===== src/rtl/txn_rr_arbiter.sv =====
// Round-robin arbiter sharing one valid/ready transaction port among N_REQ requesters.
// An owner keeps the port until a beat with last transfers or MAX_HOLD beats have transferred.
module txn_rr_arbiter #(
  parameter int unsigned N_REQ    = 4,
  parameter int unsigned DATA_W   = 8,
  parameter int unsigned MAX_HOLD = 4
) (
  input  logic                    clk,
  input  logic                    reset,
  input  logic [N_REQ-1:0]        req_valid,
  input  logic [N_REQ*DATA_W-1:0] req_data,
  input  logic [N_REQ-1:0]        req_last,
  output logic [N_REQ-1:0]        req_ready,
  output logic                    out_valid,
  output logic [DATA_W-1:0]       out_data,
  output logic                    out_last,
  input  logic                    out_ready,
  output logic [N_REQ-1:0]        grant,
  output logic                    busy
);

  localparam int unsigned PTR_W = $clog2(N_REQ);
  localparam int unsigned CNT_W = $clog2(MAX_HOLD + 1);

  typedef enum logic {
    IDLE  = 1'b0,
    GRANT = 1'b1
  } state_t;

  state_t             state_q, state_d;
  logic [N_REQ-1:0]   grant_q, grant_d;
  logic [PTR_W-1:0]   ptr_q, ptr_d;
  logic [CNT_W-1:0]   beat_cnt_q, beat_cnt_d;

  logic [PTR_W-1:0]   owner_idx;
  logic [PTR_W-1:0]   pick_idx;
  logic [PTR_W-1:0]   cand_idx;
  logic               pick_found;
  int unsigned        cand;
  logic [CNT_W-1:0]   beat_cnt_inc;
  logic               any_req;
  logic               xfer;
  logic               release_now;

  // State register
  always_ff @(posedge clk or posedge reset) begin
    if (reset) begin
      state_q    <= IDLE;
      grant_q    <= '0;
      ptr_q      <= PTR_W'(N_REQ - 1);
      beat_cnt_q <= '0;
    end else begin
      state_q    <= state_d;
      grant_q    <= grant_d;
      ptr_q      <= ptr_d;
      beat_cnt_q <= beat_cnt_d;
    end
  end

  always_comb begin
    owner_idx = '0;
    for (int unsigned i = 0; i < N_REQ; i++) begin
      if (grant_q[i]) owner_idx = PTR_W'(i);
    end
  end

  // Rotating scan starting just after the last owner; modulo keeps non-power-of-two N_REQ in range.
  always_comb begin
    pick_idx   = ptr_q;
    pick_found = 1'b0;
    cand       = 0;
    cand_idx   = '0;
    for (int unsigned off = 1; off <= N_REQ; off++) begin
      cand     = (32'(ptr_q) + off) % N_REQ;
      cand_idx = PTR_W'(cand);
      if (!pick_found && req_valid[cand_idx]) begin
        pick_idx   = cand_idx;
        pick_found = 1'b1;
      end
    end
  end

  assign any_req      = |req_valid;
  assign beat_cnt_inc = beat_cnt_q + 1'b1;
  assign xfer         = (state_q == GRANT) && out_valid && out_ready;
  assign release_now  = xfer && (out_last || (beat_cnt_inc == CNT_W'(MAX_HOLD)));

  // Next-state logic
  always_comb begin
    state_d    = state_q;
    grant_d    = grant_q;
    ptr_d      = ptr_q;
    beat_cnt_d = beat_cnt_q;
    case (state_q)
      IDLE: begin
        if (any_req) begin
          for (int unsigned i = 0; i < N_REQ; i++) begin
            grant_d[i] = (pick_idx == PTR_W'(i));
          end
          beat_cnt_d = '0;
          state_d    = GRANT;
        end
      end
      GRANT: begin
        if (release_now) begin
          ptr_d      = owner_idx;
          grant_d    = '0;
          beat_cnt_d = '0;
          state_d    = IDLE;
        end else if (xfer) begin
          beat_cnt_d = beat_cnt_inc;
        end
      end
      default: begin
        state_d = IDLE;
        grant_d = '0;
      end
    endcase
  end

  // Output logic: owner's stream is muxed through using the registered one-hot grant
  always_comb begin
    out_valid = 1'b0;
    out_data  = '0;
    out_last  = 1'b0;
    req_ready = '0;
    if (state_q == GRANT) begin
      for (int unsigned i = 0; i < N_REQ; i++) begin
        if (grant_q[i]) begin
          out_valid = req_valid[i];
          out_data  = req_data[i*DATA_W +: DATA_W];
          out_last  = req_last[i];
        end
      end
      req_ready = grant_q & {N_REQ{out_ready}};
    end
  end

  assign grant = grant_q;
  assign busy  = (state_q == GRANT);

  a_grant_onehot0 : assert property (@(posedge clk) disable iff (reset) $onehot0(grant_q));
  a_ready_onehot0 : assert property (@(posedge clk) disable iff (reset) $onehot0(req_ready));

endmodule

===== config.mk =====
export PLATFORM = ihp-sg13g2
export DESIGN_NAME = txn_rr_arbiter
export DESIGN_NICKNAME = d
export VERILOG_FILES = /design/src/rtl/txn_rr_arbiter.sv
export SDC_FILE = /design/constraint.sdc
export NUM_CORES = 1
export LEC_CHECK = 0
export ABC_AREA = 1
export ABC_CLOCK_PERIOD_IN_PS = 1200
export BUFFER_PORTS_ARGS = -buffer_cell sg13g2_buf_4
export CAP_MARGIN = 20
export CELL_PAD_IN_SITES_DETAIL_PLACEMENT = 1
export CELL_PAD_IN_SITES_GLOBAL_PLACEMENT = 1
export CORE_MARGIN = 20
export CORE_UTILIZATION = 30
export CTS_BUF_LIST = sg13g2_buf_16
export DETAILED_ROUTE_END_ITERATION = 16
export PLACE_DENSITY = 0.8
export SLEW_MARGIN = 15
export SYNTH_ARGS = -nofsm -noshare
export SYNTH_HDL_FRONTEND = slang
export SYNTH_SLANG_ARGS = --single-unit

===== constraint.sdc =====
create_clock -name clk -period 1.2 [get_ports clk]
set_clock_uncertainty 0.2 [all_clocks]
set_input_delay 0.18 -clock clk [delete_from_list [all_inputs] [get_ports clk]]
set_output_delay 0.18 -clock clk [all_outputs]
set_load 0.005 [all_outputs]

==> impl_metrics.json <==
{
  "numCtsBuffers": 3,
  "grt_max_degree": 9,
  "tritoncts": "built",
  "fin_ws_ns": -0.236,
  "r2r_end": "grant[0]",
  "gr-total-overflow": 0,
  "min_period_over_period": 1.20,
  "coreArea_um2": 5950,
  "vias": 1593,
  "syn_area_per_cell_um2": 11.1,
  "final_nets": 335,
  "pin_count": 62,
  "setup_viol": 21,
  "yosys-top-cells-area": "dfrbpq_1 26%, nand2_1 18%, a22oi_1 9.2%, nand3_1 7.2%, a21oi_1 5.3%",
  "antenna_found_initial": 0,
  "seq_area_frac_synth": 0.260,
  "fillers": 444,
  "crit_arrival_ns": 1.24,
  "ys_top_cells_by_count": "47 x nand2_1, 16 x a22oi_1, 15 x nand3_1",
  "r2r-start": "ptr_q[0]",
  "port_buffers": 61,
  "rr_worst_depth": 7,
  "first_pass_iters": 4,
  "leakage_nw": 147,
  "synth_top_area_cell": "dfrbpq_1",
  "endpoint_kind": "register",
  "cp-start-kind": "register",
  "max_freq_ghz": 0.696,
  "crit_type": "reg2reg",
  "synth_most_common_cell": "nand2_1",
  "ys_ff_latch": 10,
  "grt_pass1_wl_um": 11200,
  "critPathRequiredTime_ns": 1.00,
  "placed_area_um2": 3130,
  "insertion_delay_ns": 0.12,
  "htreeDepth": 1,
  "powerDensity_nw_per_um2": 1000,
  "clk_path_buf_depth": 2,
  "maxSlewHeadroom": 0.897,
  "rsz0062_at_grt": "true",
  "outcome": "finished, violations left",
  "tightest_slew_ns": 0.257,
  "syn_inst": 170,
  "fin_cells": 290,
  "diodes": 0,
  "max_cap_violations": 0,
  "drive_gt1_frac": 0.497,
  "yosys_warnings": 1,
  "wl_um": 7730,
  "fin_crit_ns": 1.44,
  "ant_nets": 0,
  "clock-sinks": 10,
  "reg2reg_slack_ns": -0.24,
  "ys_types": 25,
  "hp-class": "in2async",
  "slew_viol_final": 0,
  "syn_area_um2": 1890,
  "gp_congestion": 0.590,
  "avgRoutedWirePerCell_um": 26.6,
  "root_buffer": "buf_16",
  "area_growth_pct": 91.9,
  "clk_pin_slew_ns": 0.02,
  "start_util": 0.317,
  "yosys.area.top_type_share": 0.260,
  "fin_tns_setup_ns": -3.11,
  "violations": "negative setup slack",
  "crit_path_max_fanout": 6,
  "place_ws_ns": -0.196,
  "layout.area.seq_um2": 499,
  "grt_pass1_vias": 1610,
  "finalHoldViolCount": 0,
  "hpwl_um": 5580,
  "grt_util_all_layers": 0.0702,
  "n_tap_cell": 0,
  "fp.dieW_um": 119,
  "ys.flop_type": "dfrbpq_1",
  "drc": 0,
  "cts_hold_buf": 0,
  "drv_fanout": 0,
  "vias_per_cell": 5.49,
  "place_inst": 278,
  "synth_nets": 213,
  "drtIter0Drc": 60,
  "rows": 20,
  "irDropWorstVdd_v": 0.0138,
  "fin_area_um2": 3620,
  "die_area_um2": 14200,
  "power_w": 0.00363,
  "multi_input_area_um2": 1420,
  "die_h_um": 119
}
-- power breakdown --
part	switching, W	total [W]	internal, W
sequential	0.000109	0.000752	0.000643
combinational	0.00118	0.00241	0.00123
clock	0.000106	0.000469	0.000363
-- state kept, by name, indices dropped and copies added (netlist names) --
register,count
grant,4
beat_cnt_q,3
ptr_q,2
busy,1
-- cell type report --
cell class                      instances  area share
Multi-Input combinational cell        141       0.393
Clock buffer                            3      0.0376
Sequential cell                        10       0.138
Inverter                               14      0.0256
Timing Repair Buffer                  122       0.406
-- critical path, cell delays in order (launching register included) --
cell and delay, ns:
dfrbpq_2 0.24, xor2_1 0.22, nor2_2 0.08, nor2_2 0.15
nand3_1 0.17, a21oi_2 0.11, nand3_1 0.10, nand2_1 0.05
-- per-stage QoR --
step	hold slack, ns	util
after floorplan	0.0908	-
after global placement	0.106	0.526
after detailed placement	0.111	0.526
after CTS	0.0948	0.583
after global routing	0.0973	0.609
final	0.0951	0.609
-- cell families after synthesis --
kind of cell           synth area share
AO/OA/AOI/OAI                     0.196
XOR/XNOR                         0.0308
buffers and inverters            0.0741
flip-flops                        0.260
multiplexers                    0.00962
AND/OR/NAND/NOR                   0.430
-- cells in the final DEF, fill, tap and decap left out --
cell type and count:
buf_16 3, dfrbpq_1 5, nor2_1 6, nor2_2 9, a22oi_1 16, o21ai_1 9
xor2_1 2, nand4_1 1, inv_2 6, mux2_1 1, buf_1 43, a21oi_2 11
buf_2 13, nand3_1 15, nand2b_2 1, nor2b_1 2, and2_1 1, xnor2_1 2
or2_1 1, dfrbpq_2 5, a21oi_1 1, inv_1 7, nor2b_2 4, buf_8 9
nand2_1 26, inv_4 1, nand2b_1 8, nand2_2 25, buf_4 57
-- per-layer routing --
metal   part of all wire  GRT usage  routed length (um)
Metal5                 0          0                   0
Metal2              0.54      0.185                4200
Metal3              0.43      0.106                3350
Metal4             0.023          0                 180
-- worst max path at each step --
stage,startpoint,endpoint
final,ptr_q[0],grant[0]
after global routing,ptr_q[0],grant[0]
after CTS,ptr_q[0],grant[0]
after detailed placement,ptr_q[0],grant[2]
after global placement,ptr_q[0],grant[2]
after floorplan,grant[1],grant[2]
-- what timing repair did --
action | CTS | global route
resized for setup | 40 | 28
setup buffers | 6 | 5
pin swaps | 15 | 21
setup endpoints to repair | 20 | 22
No activity file was read; power rests on OpenSTA's default activity.
